`src/rtl/ray_pkg.sv`:
```
// Shared types and constants for the ray row scheduler: scheduler states,
// Q8.8 distance type and the line-buffer entry layout.
package ray_pkg;

    localparam int H_VISIBLE       = 640;
    localparam int H_CENTER        = 320;
    localparam int V_CENTER        = 240;
    localparam int MAX_OUTSTANDING = 8;
    localparam int T_W             = 16;
    localparam int DIR_W           = 16;

    typedef logic signed [T_W-1:0] q8_8_t;

    typedef struct packed {
        logic  hit;
        q8_8_t t;
    } lb_entry_t;

    typedef enum logic [1:0] {
        IDLE  = 2'd0,
        ISSUE = 2'd1,
        DRAIN = 2'd2,
        FLUSH = 2'd3
    } sched_state_t;

    // Signed difference of two 10-bit screen coordinates, widened to a ray component.
    function automatic logic [DIR_W-1:0] dir_offset(input logic [9:0] a, input logic [9:0] b);
        return {6'd0, a} - {6'd0, b};
    endfunction

endpackage

```
`src/rtl/ray_row_scheduler_if.sv`:
```
// Bundle of the row-command, ray-issue, result and line-buffer signals.
// Handshakes: a transfer happens on a clock edge where valid && ready; the
// sender holds payload stable while valid && !ready. result_valid has no ready.
interface ray_row_scheduler_if;
    import ray_pkg::*;

    logic               row_valid;
    logic               row_ready;
    logic [9:0]         row_y;
    logic               abort;
    logic               issue_valid;
    logic               issue_ready;
    logic signed [15:0] issue_dir_x;
    logic signed [15:0] issue_dir_y;
    logic               result_valid;
    logic               result_hit;
    logic [T_W-1:0]     result_t;
    logic               wr_en;
    logic [10:0]        wr_addr;
    logic [T_W:0]       wr_data;
    logic               row_done;
    logic               row_done_bank;
    logic               busy;
    logic               err_spurious;
    sched_state_t       state_dbg;

    modport master (
        input  row_valid, row_y, abort, issue_ready, result_valid, result_hit, result_t,
        output row_ready, issue_valid, issue_dir_x, issue_dir_y, wr_en, wr_addr, wr_data,
               row_done, row_done_bank, busy, err_spurious, state_dbg
    );

    modport slave (
        output row_valid, row_y, abort, issue_ready, result_valid, result_hit, result_t,
        input  row_ready, issue_valid, issue_dir_x, issue_dir_y, wr_en, wr_addr, wr_data,
               row_done, row_done_bank, busy, err_spurious, state_dbg
    );

endinterface

```
`src/rtl/ray_credit_counter.sv`:
```
// Up/down count of rays in flight in the intersection pipeline, saturating
// at MAX and never going below zero.
module ray_credit_counter
    import ray_pkg::*;
#(
    parameter int MAX = MAX_OUTSTANDING
) (
    input  logic clock,
    input  logic reset,
    input  logic inc,
    input  logic dec,
    output logic full,
    output logic empty,
    output logic zero_next
);
    localparam int W = $clog2(MAX + 1);

    logic [W-1:0] count_q, count_d;
    logic         up, dn;

    always_comb begin
        up      = inc && (count_q != W'(MAX));
        dn      = dec && (count_q != '0);
        count_d = count_q;
        if (up && !dn) begin
            count_d = count_q + W'(1);
        end else if (!up && dn) begin
            count_d = count_q - W'(1);
        end
    end

    always_ff @(posedge clock) begin
        if (!reset) begin
            count_q <= '0;
        end else begin
            count_q <= count_d;
        end
    end

    assign full      = (count_q == W'(MAX));
    assign empty     = (count_q == '0);
    assign zero_next = (count_d == '0);

endmodule

```
`src/rtl/ray_row_scheduler.sv`:
```
// Issues one ray per visible pixel of a row to the shared intersection unit
// under a credit limit, and writes the in-order results into a ping-pong line buffer.
module ray_row_scheduler
    import ray_pkg::*;
#(
    parameter int P_H_VISIBLE       = H_VISIBLE,
    parameter int P_H_CENTER        = H_CENTER,
    parameter int P_V_CENTER        = V_CENTER,
    parameter int P_MAX_OUTSTANDING = MAX_OUTSTANDING
) (
    input logic                 clock,
    input logic                 reset,
    ray_row_scheduler_if.master bus
);
    localparam logic [9:0] LAST_X = 10'(P_H_VISIBLE - 1);

    sched_state_t state_q, state_d;
    logic [9:0]   x_q, x_d, rx_q, rx_d, y_q, y_d;
    logic         bank_q, bank_d;
    logic         err_q, err_d;
    logic         wr_en_q, wr_en_d;
    logic [10:0]  wr_addr_q, wr_addr_d;
    lb_entry_t    wr_data_q, wr_data_d;
    logic         row_done_q, row_done_d;
    logic         done_bank_q, done_bank_d;

    logic issue_valid_c, row_ready_c, issue_hs, capture;
    logic full, empty, zero_next;

    ray_credit_counter #(.MAX(P_MAX_OUTSTANDING)) u_credit (
        .clock     (clock),
        .reset     (reset),
        .inc       (issue_hs),
        .dec       (bus.result_valid),
        .full      (full),
        .empty     (empty),
        .zero_next (zero_next)
    );

    always_comb begin
        state_d     = state_q;
        x_d         = x_q;
        rx_d        = rx_q;
        y_d         = y_q;
        bank_d      = bank_q;
        wr_addr_d   = wr_addr_q;
        wr_data_d   = wr_data_q;
        done_bank_d = done_bank_q;
        row_ready_c = 1'b0;

        issue_valid_c = (state_q == ISSUE) && !full;
        issue_hs      = issue_valid_c && bus.issue_ready;
        // A result landing in the abort cycle belongs to the dropped row.
        capture       = bus.result_valid && !empty && !bus.abort &&
                        ((state_q == ISSUE) || (state_q == DRAIN));
        err_d         = err_q || (bus.result_valid && empty);

        wr_en_d    = capture;
        row_done_d = capture && (rx_q == LAST_X);
        if (capture) begin
            wr_addr_d   = {bank_q, rx_q};
            wr_data_d   = '{hit: bus.result_hit, t: bus.result_t};
            done_bank_d = bank_q;
            rx_d        = rx_q + 10'd1;
        end

        case (state_q)
            IDLE: begin
                row_ready_c = 1'b1;
                if (bus.row_valid) begin
                    y_d     = bus.row_y;
                    bank_d  = !bank_q;
                    x_d     = '0;
                    rx_d    = '0;
                    state_d = ISSUE;
                end
            end
            ISSUE: begin
                if (issue_hs) begin
                    x_d = x_q + 10'd1;
                end
                if (bus.abort) begin
                    state_d = FLUSH;
                end else if (issue_hs && (x_q == LAST_X)) begin
                    state_d = DRAIN;
                end
            end
            DRAIN: begin
                // Leave on the cycle the final write is visible so row_ready follows it.
                if (bus.abort) begin
                    state_d = FLUSH;
                end else if (row_done_q) begin
                    state_d = IDLE;
                end
            end
            FLUSH: begin
                if (zero_next) begin
                    state_d = IDLE;
                end
            end
            default: state_d = IDLE;
        endcase
    end

    always_ff @(posedge clock) begin
        if (!reset) begin
            state_q     <= IDLE;
            x_q         <= '0;
            rx_q        <= '0;
            y_q         <= '0;
            bank_q      <= 1'b1;
            err_q       <= 1'b0;
            wr_en_q     <= 1'b0;
            wr_addr_q   <= '0;
            wr_data_q   <= '0;
            row_done_q  <= 1'b0;
            done_bank_q <= 1'b0;
        end else begin
            state_q     <= state_d;
            x_q         <= x_d;
            rx_q        <= rx_d;
            y_q         <= y_d;
            bank_q      <= bank_d;
            err_q       <= err_d;
            wr_en_q     <= wr_en_d;
            wr_addr_q   <= wr_addr_d;
            wr_data_q   <= wr_data_d;
            row_done_q  <= row_done_d;
            done_bank_q <= done_bank_d;
        end
    end

    assign bus.row_ready     = row_ready_c;
    assign bus.issue_valid   = issue_valid_c;
    assign bus.issue_dir_x   = issue_valid_c ? dir_offset(x_q, 10'(P_H_CENTER)) : '0;
    assign bus.issue_dir_y   = issue_valid_c ? dir_offset(10'(P_V_CENTER), y_q) : '0;
    assign bus.wr_en         = wr_en_q;
    assign bus.wr_addr       = wr_addr_q;
    assign bus.wr_data       = wr_data_q;
    assign bus.row_done      = row_done_q;
    assign bus.row_done_bank = done_bank_q;
    assign bus.busy          = (state_q != IDLE);
    assign bus.err_spurious  = err_q;
    assign bus.state_dbg     = state_q;

endmodule

```
`src/flat_wrapper.sv`:
```
// flat-port wrapper written by rule: the top's interface ports become plain ports
module ray_row_scheduler_flat import ray_pkg::*;
#(
    parameter int P_H_VISIBLE       = H_VISIBLE,
    parameter int P_H_CENTER        = H_CENTER,
    parameter int P_V_CENTER        = V_CENTER,
    parameter int P_MAX_OUTSTANDING = MAX_OUTSTANDING
)
  (clock, reset, bus_row_valid, bus_row_y, bus_abort, bus_issue_ready, bus_result_valid, bus_result_hit, bus_result_t, bus_row_ready, bus_issue_valid, bus_issue_dir_x, bus_issue_dir_y, bus_wr_en, bus_wr_addr, bus_wr_data, bus_row_done, bus_row_done_bank, bus_busy, bus_err_spurious, bus_state_dbg);
  ray_row_scheduler_if bus_i ();
  input logic clock;
  input logic reset;
  input wire logic [$bits(bus_i.row_valid)-1:0] bus_row_valid;
  input wire logic [$bits(bus_i.row_y)-1:0] bus_row_y;
  input wire logic [$bits(bus_i.abort)-1:0] bus_abort;
  input wire logic [$bits(bus_i.issue_ready)-1:0] bus_issue_ready;
  input wire logic [$bits(bus_i.result_valid)-1:0] bus_result_valid;
  input wire logic [$bits(bus_i.result_hit)-1:0] bus_result_hit;
  input wire logic [$bits(bus_i.result_t)-1:0] bus_result_t;
  output wire logic [$bits(bus_i.row_ready)-1:0] bus_row_ready;
  output wire logic [$bits(bus_i.issue_valid)-1:0] bus_issue_valid;
  output wire logic [$bits(bus_i.issue_dir_x)-1:0] bus_issue_dir_x;
  output wire logic [$bits(bus_i.issue_dir_y)-1:0] bus_issue_dir_y;
  output wire logic [$bits(bus_i.wr_en)-1:0] bus_wr_en;
  output wire logic [$bits(bus_i.wr_addr)-1:0] bus_wr_addr;
  output wire logic [$bits(bus_i.wr_data)-1:0] bus_wr_data;
  output wire logic [$bits(bus_i.row_done)-1:0] bus_row_done;
  output wire logic [$bits(bus_i.row_done_bank)-1:0] bus_row_done_bank;
  output wire logic [$bits(bus_i.busy)-1:0] bus_busy;
  output wire logic [$bits(bus_i.err_spurious)-1:0] bus_err_spurious;
  output wire logic [$bits(bus_i.state_dbg)-1:0] bus_state_dbg;
  assign bus_i.row_valid = bus_row_valid;
  assign bus_i.row_y = bus_row_y;
  assign bus_i.abort = bus_abort;
  assign bus_i.issue_ready = bus_issue_ready;
  assign bus_i.result_valid = bus_result_valid;
  assign bus_i.result_hit = bus_result_hit;
  assign bus_i.result_t = bus_result_t;
  assign bus_row_ready = bus_i.row_ready;
  assign bus_issue_valid = bus_i.issue_valid;
  assign bus_issue_dir_x = bus_i.issue_dir_x;
  assign bus_issue_dir_y = bus_i.issue_dir_y;
  assign bus_wr_en = bus_i.wr_en;
  assign bus_wr_addr = bus_i.wr_addr;
  assign bus_wr_data = bus_i.wr_data;
  assign bus_row_done = bus_i.row_done;
  assign bus_row_done_bank = bus_i.row_done_bank;
  assign bus_busy = bus_i.busy;
  assign bus_err_spurious = bus_i.err_spurious;
  assign bus_state_dbg = bus_i.state_dbg;
  ray_row_scheduler #(.P_H_VISIBLE(P_H_VISIBLE), .P_H_CENTER(P_H_CENTER), .P_V_CENTER(P_V_CENTER), .P_MAX_OUTSTANDING(P_MAX_OUTSTANDING)) u_core (.clock(clock), .reset(reset), .bus(bus_i));
endmodule
```
`config.mk`:
```
export PLATFORM = ihp-sg13g2
export DESIGN_NAME = ray_row_scheduler_flat
export DESIGN_NICKNAME = d
export VERILOG_FILES = /design/src/rtl/ray_pkg.sv /design/src/rtl/ray_row_scheduler_if.sv /design/src/rtl/ray_credit_counter.sv /design/src/rtl/ray_row_scheduler.sv /design/src/flat_wrapper.sv
export SDC_FILE = /design/constraint.sdc
export NUM_CORES = 1
export LEC_CHECK = 0
export ABC_AREA = 1
export BUFFER_PORTS_ARGS = -buffer_cell sg13g2_buf_2
export CAP_MARGIN = 10
export CORE_MARGIN = 20
export CORE_UTILIZATION = 40
export CTS_CLUSTER_DIAMETER = 200
export DETAILED_ROUTE_END_ITERATION = 12
export PLACE_DENSITY = 0.61
export SLEW_MARGIN = 25
export SYNTH_ARGS = -nofsm -noshare
export SYNTH_HDL_FRONTEND = slang
export SYNTH_SLANG_ARGS = --single-unit
```
`constraint.sdc`:
```
create_clock -name clock -period 1.5 [get_ports clock]
set_input_delay 0.225 -clock clock [delete_from_list [all_inputs] [get_ports clock]]
set_output_delay 0.225 -clock clock [all_outputs]
set_load 0.02 [all_outputs]
```
Word-level counts from Yosys, hierarchy flattened
Index checks and enable logic that the tools add are counted.

word-level totals
  register bits = 69
  word-level logic and storage cells = 78
  input bits = 33
  output and inout bits = 69

cells by class
  equality and inequality tests = 12
  reduce and logical (&&, ||, !) cells = 29
  muxes and demuxes = 18
  add/sub/neg operators = 6

operators with widths
  operator                                                number
  two-way mux 10 bit                                      5
  two-way mux 16 bit                                      2
  adder 10 x 1 -> 10 bit (second input constant)          2
  equality test 10 bit (second input constant)            2
  case mux 10 bit (2 select lines)                        1
  logical AND 1 bit                                       12
  two-way mux 2 bit                                       6
  subtractor 10 x 9 -> 11 bit (second input constant)     1
  subtractor 8 x 10 -> 11 bit (first input constant)      1
  logical NOT 4 bit                                       2
  two-way mux 4 bit                                       2
  case mux 2 bit (4 select lines)                         1
  logical NOT 1 bit                                       6
  inequality test 2 bit (second input constant)           3
  adder 4 x 1 -> 4 bit (second input constant)            1
  equality test 2 bit (second input constant)             2
  equality test 4 bit (second input constant)             1
  inequality test 4 bit (second input constant)           1
  AND reduction 4 bit                                     1
  nonzero test 2 bit                                      2
  nonzero test 4 bit                                      1
  subtractor 4 x 1 -> 4 bit (second input constant)       1
  inequality test 3 x 2 -> 1 bit (second input constant)  1
  inequality test 3 bit (second input constant)           1
  6 further kinds                                         7

Depth between registers and ports, before layout
Gate-level depths: netlist of run 1.

  depth in word-level cells = 12
  gate-level depth with buffers = 16
  depth with buffers taken out = 15

By module
From an unflattened synthesis of run 1, not the netlist that was laid out.

unflattened totals
  cell total of the unflattened synthesis = 427
  area total of the unflattened synthesis = 6194.4 um^2

modules (own cells, without submodules)
  module              cells each  instances  area each (um^2)  sequential area each (um^2)
  ray_row_scheduler   376         1          5588.4            3135.3
  ray_credit_counter  51          1          606.0             196.0

Worst setup path before layout of run 1
Ideal clock, no wire load.

  kind = reg2out
  from = reg u_core.state_q[0], in the netlist u_core.bus.state_dbg[0]
  to = out bus_issue_dir_x[11]
  cell stages (with the launch flop) = 9
  setup slack = 15 ps
  required time = 1275 ps
  arrival = 1260 ps
  path buffers = 2
  path through = dfrbpq_1 -> inv_1 -> nor2_2 -> nand2_1 -> buf_1 -> inv_1 -> nand2b_1 -> nor2_1 -> buf_1

between the ends
  cells in the longest elaborated chain, start to end = 3

RTL lines
  what                          line                      RTL
  from (decl)                   ray_row_scheduler.sv:17   sched_state_t state_q, state_d;
  from (signal assigned)        ray_row_scheduler.sv:119  state_q <= state_d;
  equality test 2 x 1 -> 1 bit  ray_row_scheduler.sv:51   issue_valid_c = (state_q == ISSUE) && !full;
  logical AND 1 bit             ray_row_scheduler.sv:51
  named net bus_issue_valid     flat_wrapper.sv:21        output wire logic [$bits(bus_i.issue_valid)-1:0] bus_issue_valid;
  two-way mux 16 bit            ray_row_scheduler.sv:135  assign bus.issue_dir_x = issue_valid_c ? dir_offset(x_q, 10'(P_H_CENTER)) : '0;
  to (decl)                     flat_wrapper.sv:22        output wire logic [$bits(bus_i.issue_dir_x)-1:0] bus_issue_dir_x;

The timed path passes the listed nets, and every way through them passes these cells.

Final worst setup path of run 1
  from = reg u_core.y_q[1]
  to = out bus_issue_dir_y[12]

between the ends
  cells in the longest elaborated chain, start to end = 2

RTL lines
  what                         line                      RTL
  from (decl)                  ray_row_scheduler.sv:18   logic [9:0] x_q, x_d, rx_q, rx_d, y_q, y_d;
  from (signal assigned)       ray_row_scheduler.sv:122  y_q <= y_d;
  subtractor 8 x 10 -> 11 bit  ray_pkg.sv:28             return {6'd0, a} - {6'd0, b};
  two-way mux 16 bit           ray_row_scheduler.sv:136  assign bus.issue_dir_y = issue_valid_c ? dir_offset(10'(P_V_CENTER), y_q) : '0;
  to (decl)                    flat_wrapper.sv:23        output wire logic [$bits(bus_i.issue_dir_y)-1:0] bus_issue_dir_y;

No other way between the ends.

==> results of run 1 <==
cells in the mapped netlist (5+ instances only):
library cell	count
inv_1	71
dfrbpq_1	68
a21oi_1	63
nor2_1	47
nand2_1	44
o21ai_1	44
buf_1	27
nor3_1	19
nand3_1	9
nor2_2	9
nand2_2	6
nor2b_1	5
metrics by stage:
step,utilization,hold WS [ps],setup WS (ps),std cells
2_1_floorplan,-,275,14.8,501
6_report,0.585,55.4,-71.6,660
3_3_place_gp,0.509,275,70.1,604
4_1_cts,0.568,40.7,-51.9,651
3_5_place_dp,0.509,278,37.7,604
5_1_grt,0.585,27.6,-173,660
logic make-up after synthesis:
kind of cell / after synthesis / share of synthesized area
buf+inv: 100 / 0.0964
compound gates: 112 / 0.165
flops: 68 / 0.532
simple gates: 153 / 0.206
other cells: 1 / 0.00116
layout make-up:
cell class,instances,area [um^2],area share
inverter,72,405,0.0458
multi-input combinational,265,2460,0.279
clock buffer,17,392,0.0443
timing repair buffer,158,1670,0.189
sequential,68,3340,0.378
clock inverter,12,65.3,0.00739
tie,68,494,0.0558
worst register-to-register path, stage delays in order, from the launching register on:
cell      delay, ps
dfrbpq_1        260
nor2_2           80
nor2_2           70
nand2_1          70
nor2_2           80
nand2_2          70
nor2b_2          80
nand2_2          70
nor2_2           80
nand2_2          80
nor3_2          180
nand2_2          90
nor2_2           70
nor2_1           40
nor2_1           50
metal layers:
layer / global-route usage / part of all wire / vias up / wire (um)
Metal1: - / - / 1809 / -
Metal2: 0.164 / 0.53 / 1430 / 7360
Metal3: 0.113 / 0.45 / 51 / 6200
Metal4: 0 / 0.020 / 0 / 277
Metal5: 0 / 0 / - / 0
registers in the layout, summed over array words and instances, names as in the netlist:
signal                   flops
u_core.y_q                  10
u_core.bus.state_dbg         2
u_core.bus.wr_addr          11
u_core.rx_q                 10
u_core.bus.wr_en             1
u_core.x_q                  10
u_core.bank_q                1
u_core.bus.row_done          1
u_core.bus.wr_data          17
u_core.bus.err_spurious      1
u_core.u_credit.count_q      4
timing repair:
item,CTS,global route
gates resized for setup,39,39
endpoints found under the hold margin,0,0
pin swaps,12,19
setup buffers,19,12
setup endpoints to repair,32,52
report_power, final:
part / internal [mW] / total [mW] / switching [mW]
Combinational: 0.921 / 2.10 / 1.18
Sequential: 2.82 / 2.91 / 0.0901
Clock: 0.826 / 1.36 / 0.532
final timing paths:
| path | endpoint | slack, ps | cells past startpoint |
|---|---|---|---|
| worst max register to register | u_core.rx_q[9]$_SDFF_PN0_ | 20 | 14 |
| worst min-delay path | u_core.bus.wr_data[9]$_SDFFE_PN0P_ | 60 | 3 |
| worst max-delay path | bus_issue_dir_y[12] | -70 | 12 |
| worst min register to register | u_core.bus.err_spurious$_SDFF_PN0_ | 280 | 2 |
==> impl_metrics.ini, run 1 <==
[sta]
worstMarginPinSlew_ps = 232
relSlewSlack = 0.908
drv_fanout = 1
finalClockSkew_ps = 7.20
setup_violations = 9
fin_crit_sh = 1.05
min_period_ps = 1570
fin_setup_tns_ps = -579
rsz0062_at_grt = true
final_max_slew_viol_count = 0
hold_violations = 0
fmax_mhz = 636
setup_ws_ps = -71.6

[floorplan]
die_h_um = 165
row_count = 32
start_util = 0.415
core_area_um2 = 15100
die_x_um = 165
dieArea_um2 = 27300
pin_count = 102
nWellTaps = 0

[grt]
grt_max_degree = 17
grt_usage = 0.0679
grt_pass1_vias = 3269
grt_pass1_wl_um = 20700
antenna_found_initial = 0
grt_overflow_total = 0

[critical_path]
crit_top_cell = nor2_2
critPathLaunch = u_core.y_q[1]$_SDFFE_PN0P_
cp-end-kind = output port
start_kind = flop
cp_slowest_stage_delay_ps = 190
cp_slowest_cell = dfrbpq_2
critPathRequiredTime_ps = 1270
crit_chain = nor2_2 -> nand2_2 -> o21ai_1 -> nor2_1 -> inv_2 -> nor2_2 -> inv_2 -> nor2_2 -> nor2_2 -> a21oi_2 -> buf_8 -> buf_8
cp_data_arrival_time_ps = 1350
r2r-start = u_core.bus.state_dbg[1]$_SDFFE_PN0P_
worst-path-buf-inv = 4
critPathKind = reg -> out
cp_top_family = simple AND/OR/NAND/NOR gates
cp_max_fo = 6

[synthesis]
synth_area_leaders = dfrbpq_1, a21oi_1, o21ai_1, inv_1, nor2_1
syn_inst = 434
ys_seq_elements = 68
yosysTopAreaCell = dfrbpq_1
yosysWarnings = 1
ys_seq_area_frac = 0.532
synth_area_um2 = 6270
yosysTopAreaCellShare = 0.532
synthDistinctLibCells = 26
avgSynthCellArea_um2 = 14.4
synth_ff_type = dfrbpq_1

[detailed_routing]
drt-total-wl_um = 13800
wl_per_cell_um = 21.0
drc = 0
avgViaCountPerCell = 4.98
first_iter_violations = 164
dr.pass1.iters = 4
vias = 3290
antenna_left = 0

[layout]
drive_gt1_frac = 0.300
final_common_cell = buf_2
areaGrowthSynthToFinish_pct = 41.0
fin_nets = 683
finalInstanceArea_um2 = 8840
antenna_cells = 0
n_fill_cell = 889
final_cell_mix = buf_2, inv_1, tiehi, dfrbpq_1, a21oi_1

[power_and_ir_drop]
ir_worst_vdd_v = 0.0140
cellLeakagePower_nw = 434
power.total_mw = 6.37
pwr_density_cell_nw_per_um2 = 720

[clock_network]
cts-hold-fix-buffers = 0
cts.sinks = 68
clk_path_buf_depth = 2
ctsHtreeMaxLevel = 4
cts_tree = done
path_clk_slew_ps = 30
cts_buffers = 17
clk_latency_ps = 330
root_buffer = buf_4

[worst_hold_path]
hp-class = in -> reg
min_from = bus_result_t[9]

[placement]
io_buffer_count = 101
place_area_um2 = 7680
gp_congestion = 0.546
dp_hpwl_um = 10300

[run]
maxCapViolCount = 0

[outcome]
violations = fanout limit, setup timing
status = complete, but fails checks
No activity file was read; power rests on OpenSTA's default activity.
==> run 2, diff against run 1 <==
TNS_END_PERCENT = 30   (was unset)
==> impl_metrics.ini, run 2 (synthesized netlist as in run 1, its figures left out) <==
[detailed_routing]
dr_wl_metal3_um = 6260
antenna_left = 0
wl_metal2_um = 7290
wl_metal4_um = 328
drc = 0
drt-total-wl_um = 13900
first_iter_violations = 141
vias = 3300
maxUsedRoutingLayer = Metal4
wl_per_cell_um = 20.8
avgViaCountPerCell = 4.94
dr.pass1.iters = 6

[placement]
dp_hpwl_um = 10300
io_buffer_count = 101
place_area_um2 = 7680
gp_congestion = 0.546

[floorplan]
nWellTaps = 0
pin_count = 102
row_count = 32
start_util = 0.415
die_h_um = 165
die_x_um = 165
dieArea_um2 = 27300
core_area_um2 = 15100

[sta]
setup_ws_ps = -94.9
min_period_ps = 1590
worstMarginPinSlew_ps = 214
fin_crit_sh = 1.06
rsz0062_at_grt = true
setup_violations = 10
drv_fanout = 1
relSlewSlack = 0.915
finalClockSkew_ps = 10.8
fmax_mhz = 627
hold_violations = 0
fin_setup_tns_ps = -832
final_max_slew_viol_count = 0
hold-worst-slack_ps = 54.6

[clock_network]
clk_latency_ps = 330
cts.sinks = 68
clk_path_buf_depth = 2
path_clk_slew_ps = 30
root_buffer = buf_4
cts_buffers = 17
cts-hold-fix-buffers = 0
cts_tree = done
ctsHtreeMaxLevel = 4

[critical_path]
cp_top_family = simple AND/OR/NAND/NOR gates
worst-path-buf-inv = 4
crit_top_cell = nor2_2
cp_data_arrival_time_ps = 1370
cp-end-kind = output port
cp_max_fo = 6
r2r-start = u_core.u_credit.count_q[1]$_SDFF_PN0_
cp_slowest_cell = dfrbpq_2
r2r_cells = 14
critPathKind = reg -> out
r2r_end = u_core.rx_q[9]$_SDFF_PN0_
r2r_slack_ps = 20
cp_slowest_stage_delay_ps = 190
critPathRequiredTime_ps = 1270
start_kind = flop
crit_chain = nor2_2 -> nand2_2 -> o21ai_1 -> nor2_1 -> inv_2 -> nor2_2 -> inv_2 -> nor2_2 -> nor2_2 -> a21oi_2 -> buf_8 -> buf_8

[layout]
n_fill_cell = 869
antenna_cells = 0
final_common_cell = buf_2
finalInstanceArea_um2 = 8870
drive_gt1_frac = 0.278
final_cell_mix = buf_2, inv_1, tiehi, dfrbpq_1, a21oi_1
areaGrowthSynthToFinish_pct = 41.5
fin_nets = 691
largest_register_ffs = 17

[worst_hold_path]
min_from = bus_result_t[9]
hp-class = in -> reg
hold_path_end = u_core.bus.wr_data[9]$_SDFFE_PN0P_
hold_depth = 3

[outcome]
status = complete, but fails checks
violations = fanout limit, setup timing

[grt]
grt_max_degree = 17
antenna_found_initial = 0
grt_pass1_wl_um = 20600
grt_overflow_total = 0
grt_usage = 0.0676
grt_pass1_vias = 3267

[power_and_ir_drop]
ir_worst_vdd_v = 0.0159
power.total_mw = 6.39
cellLeakagePower_nw = 436
pwr_density_cell_nw_per_um2 = 721

[run]
maxCapViolCount = 0
-- run 2: timing repair --
item / CTS / global route
pin swaps: 11 / 19
setup buffers: 17 / 19
cloned: 0 / 0
endpoints found under the setup margin: 32 / 52
resized for setup: 35 / 34
-- run 2: where the power goes --
| part | internal (mW) | switching, mW |
|---|---|---|
| registers | 2.81 | 0.0906 |
| logic | 0.953 | 1.17 |
| clock network | 0.826 | 0.535 |
-- run 2: layout make-up --
class | count | area, um^2 | share of cell area
clock buffer | 17 | 392 | 0.0442
clock inverter | 12 | 65.3 | 0.00737
inverter | 72 | 408 | 0.0460
multi-input combinational | 265 | 2410 | 0.272
sequential | 68 | 3340 | 0.377
tie | 68 | 494 | 0.0557
timing repair buffer | 166 | 1760 | 0.198
-- run 2: tightest hold or removal path: stages --
cell and delay, ps:
buf_2 60, inv_1 30, a21oi_1 40
-- run 2: worst max path at each step --
| stage | depth (start not counted) | startpoint | end |
|---|---|---|---|
| finish | 12 | u_core.y_q[0]$_SDFFE_PN0P_ | bus_issue_dir_y[12] |
| global route | 12 | u_core.y_q[0]$_SDFFE_PN0P_ | bus_issue_dir_y[10] |
| CTS | 12 | u_core.y_q[1]$_SDFFE_PN0P_ | bus_issue_dir_y[9] |
| detailed placement | 12 | u_core.y_q[0]$_SDFFE_PN0P_ | bus_issue_dir_y[15] |
| global placement | 13 | u_core.bus.state_dbg[0]$_SDFFE_PN0P_ | u_core.bus.state_dbg[1]$_SDFFE_PN0P_ |
| floorplan | 8 | u_core.bus.state_dbg[0]$_SDFFE_PN0P_ | bus_issue_dir_x[11] |
-- run 2: stage by stage --
| stage | utilization | cells | setup WS (ps) |
|---|---|---|---|
| 2_1_floorplan | - | 501 | 14.8 |
| 3_3_place_gp | 0.509 | 604 | 70.1 |
| 3_5_place_dp | 0.509 | 604 | 37.7 |
| 4_1_cts | 0.566 | 650 | -51.9 |
| 5_1_grt | 0.587 | 668 | -234 |
| 6_report | 0.587 | 668 | -94.9 |
-- run 2: layer usage --
| metal | global-route usage | vias to the layer above |
|---|---|---|
| Metal5 | 0 | - |
| Metal2 | 0.162 | 1412 |
| Metal3 | 0.113 | 60 |
| Metal1 | - | 1828 |
| Metal4 | 0 | 0 |
==> run 3, diff against run 2 <==
RECOVER_POWER = 50   (was unset)
==> impl_metrics.ini, run 3 (synthesized netlist as in run 1, its figures left out) <==
[sta]
hold_violations = 0
min_period_ps = 1600
fin_crit_sh = 1.06
relSlewSlack = 0.914
setup_violations = 13
rsz0062_at_grt = true
setup_ws_ps = -96.5
hold-worst-slack_ps = 55.2
fmax_mhz = 626
finalClockSkew_ps = 8.14
drv_fanout = 1
fin_setup_tns_ps = -926
worstMarginPinSlew_ps = 217
final_max_slew_viol_count = 0

[detailed_routing]
drc = 0
first_iter_violations = 135
antenna_left = 0
drt-total-wl_um = 13900
dr.pass1.iters = 4
wl_per_cell_um = 20.7
avgViaCountPerCell = 4.95
vias = 3309

[grt]
grt_overflow_total = 0
grt_usage = 0.0676
grt_max_degree = 17
grt_pass1_wl_um = 20600
grt_pass1_vias = 3267
antenna_found_initial = 0

[layout]
final_common_cell = buf_1
largest_register_ffs = 17
final_cell_mix = buf_1, inv_1, tiehi, dfrbpq_1, a21oi_1
areaGrowthSynthToFinish_pct = 40.2
fin_nets = 691
drive_gt1_frac = 0.217
n_fill_cell = 883
antenna_cells = 0
fin_util = 0.582

[power_and_ir_drop]
pwr_density_cell_nw_per_um2 = 721
power.total_mw = 6.34
cellLeakagePower_nw = 436
ir_worst_vdd_v = 0.0151

[critical_path]
critPathKind = reg -> out
r2r_cells = 14
r2r_slack_ps = -40
cp_max_fo = 6
r2r-start = u_core.u_credit.count_q[1]$_SDFF_PN0_
critPathLaunch = u_core.y_q[0]$_SDFFE_PN0P_
critPathRequiredTime_ps = 1270
cp_data_arrival_time_ps = 1370
r2r_end = u_core.rx_q[9]$_SDFF_PN0_
cp-end-kind = output port
start_kind = flop

[clock_network]
path_clk_slew_ps = 30
root_buffer = buf_4
cts_buffers = 17
clk_path_buf_depth = 2
ctsHtreeMaxLevel = 4
cts.sinks = 68
cts-hold-fix-buffers = 0
clk_latency_ps = 330
cts_tree = done

[worst_hold_path]
hold_path_end = u_core.bus.wr_data[9]$_SDFFE_PN0P_
hold_depth = 3
hp-class = in -> reg
min_from = bus_result_t[9]

[floorplan]
start_util = 0.415
die_h_um = 165
nWellTaps = 0
die_x_um = 165
dieArea_um2 = 27300
core_area_um2 = 15100
row_count = 32
pin_count = 102

[placement]
dp_hpwl_um = 10300
gp_congestion = 0.546
post-place-ws_ps = 37.7
io_buffer_count = 101

[outcome]
status = complete, but fails checks
violations = fanout limit, setup timing

[run]
maxCapViolCount = 0
[run 3: through the flow]
stage,cell area [um^2],std cells
2_1_floorplan,6750,501
3_3_place_gp,7680,604
4_1_cts,8550,650
5_1_grt,8790,668
6_report,8790,668
3_5_place_dp,7680,604
[run 3: timing repair]
| item | CTS | global route |
|---|---|---|
| pin swaps | 11 | 19 |
| hold endpoints to repair | 0 | 0 |
| endpoints found under the setup margin | 32 | 52 |
| setup buffers | 17 | 19 |
| resized for setup | 35 | 34 |
[run 3: cell type report]
cell class              count  area [um^2]  area share
repair buffers            166         1690       0.192
multi-input cells         265         2400       0.273
tie cells                  68          494      0.0562
clock inverters            12         65.3     0.00743
inverters                  72          408      0.0465
flip-flops and latches     68         3340       0.380
clock buffers              17          392      0.0446
[run 3: per-layer routing]
| metal | track usage | vias to the layer above | share of wire | routed length (um) |
|---|---|---|---|---|
| Metal3 | 0.113 | 45 | 0.45 | 6280 |
| Metal2 | 0.162 | 1435 | 0.53 | 7340 |
| Metal1 | - | 1829 | - | - |
| Metal4 | 0 | 0 | 0.018 | 244 |
| Metal5 | 0 | - | 0 | 0 |
[run 3: critical path, cell delays in order (launching register included)]
cell and delay [ps]:
dfrbpq_2 190, nor2_2 70, nand2_2 50, o21ai_1 150, nor2_1 80, inv_2 40
nor2_2 30, inv_2 30, nor2_2 30, nor2_2 80, a21oi_2 90, buf_8 110
buf_8 80
[run 3: how the worst max path moves through the flow]
stage | endpoint | cells past startpoint
4_1_cts | bus_issue_dir_y[9] | 12
5_1_grt | bus_issue_dir_y[10] | 12
2_1_floorplan | bus_issue_dir_x[11] | 8
3_3_place_gp | u_core.bus.state_dbg[1]$_SDFFE_PN0P_ | 13
3_5_place_dp | bus_issue_dir_y[15] | 12
6_report | bus_issue_dir_y[12] | 12
[run 3: report_power, final]
| part | total [mW] | internal, mW | switching (mW) |
|---|---|---|---|
| Clock | 1.36 | 0.826 | 0.534 |
| Sequential | 2.90 | 2.81 | 0.0885 |
| Combinational | 2.08 | 0.909 | 1.17 |
| Total | 6.34 | 4.55 | 1.79 |
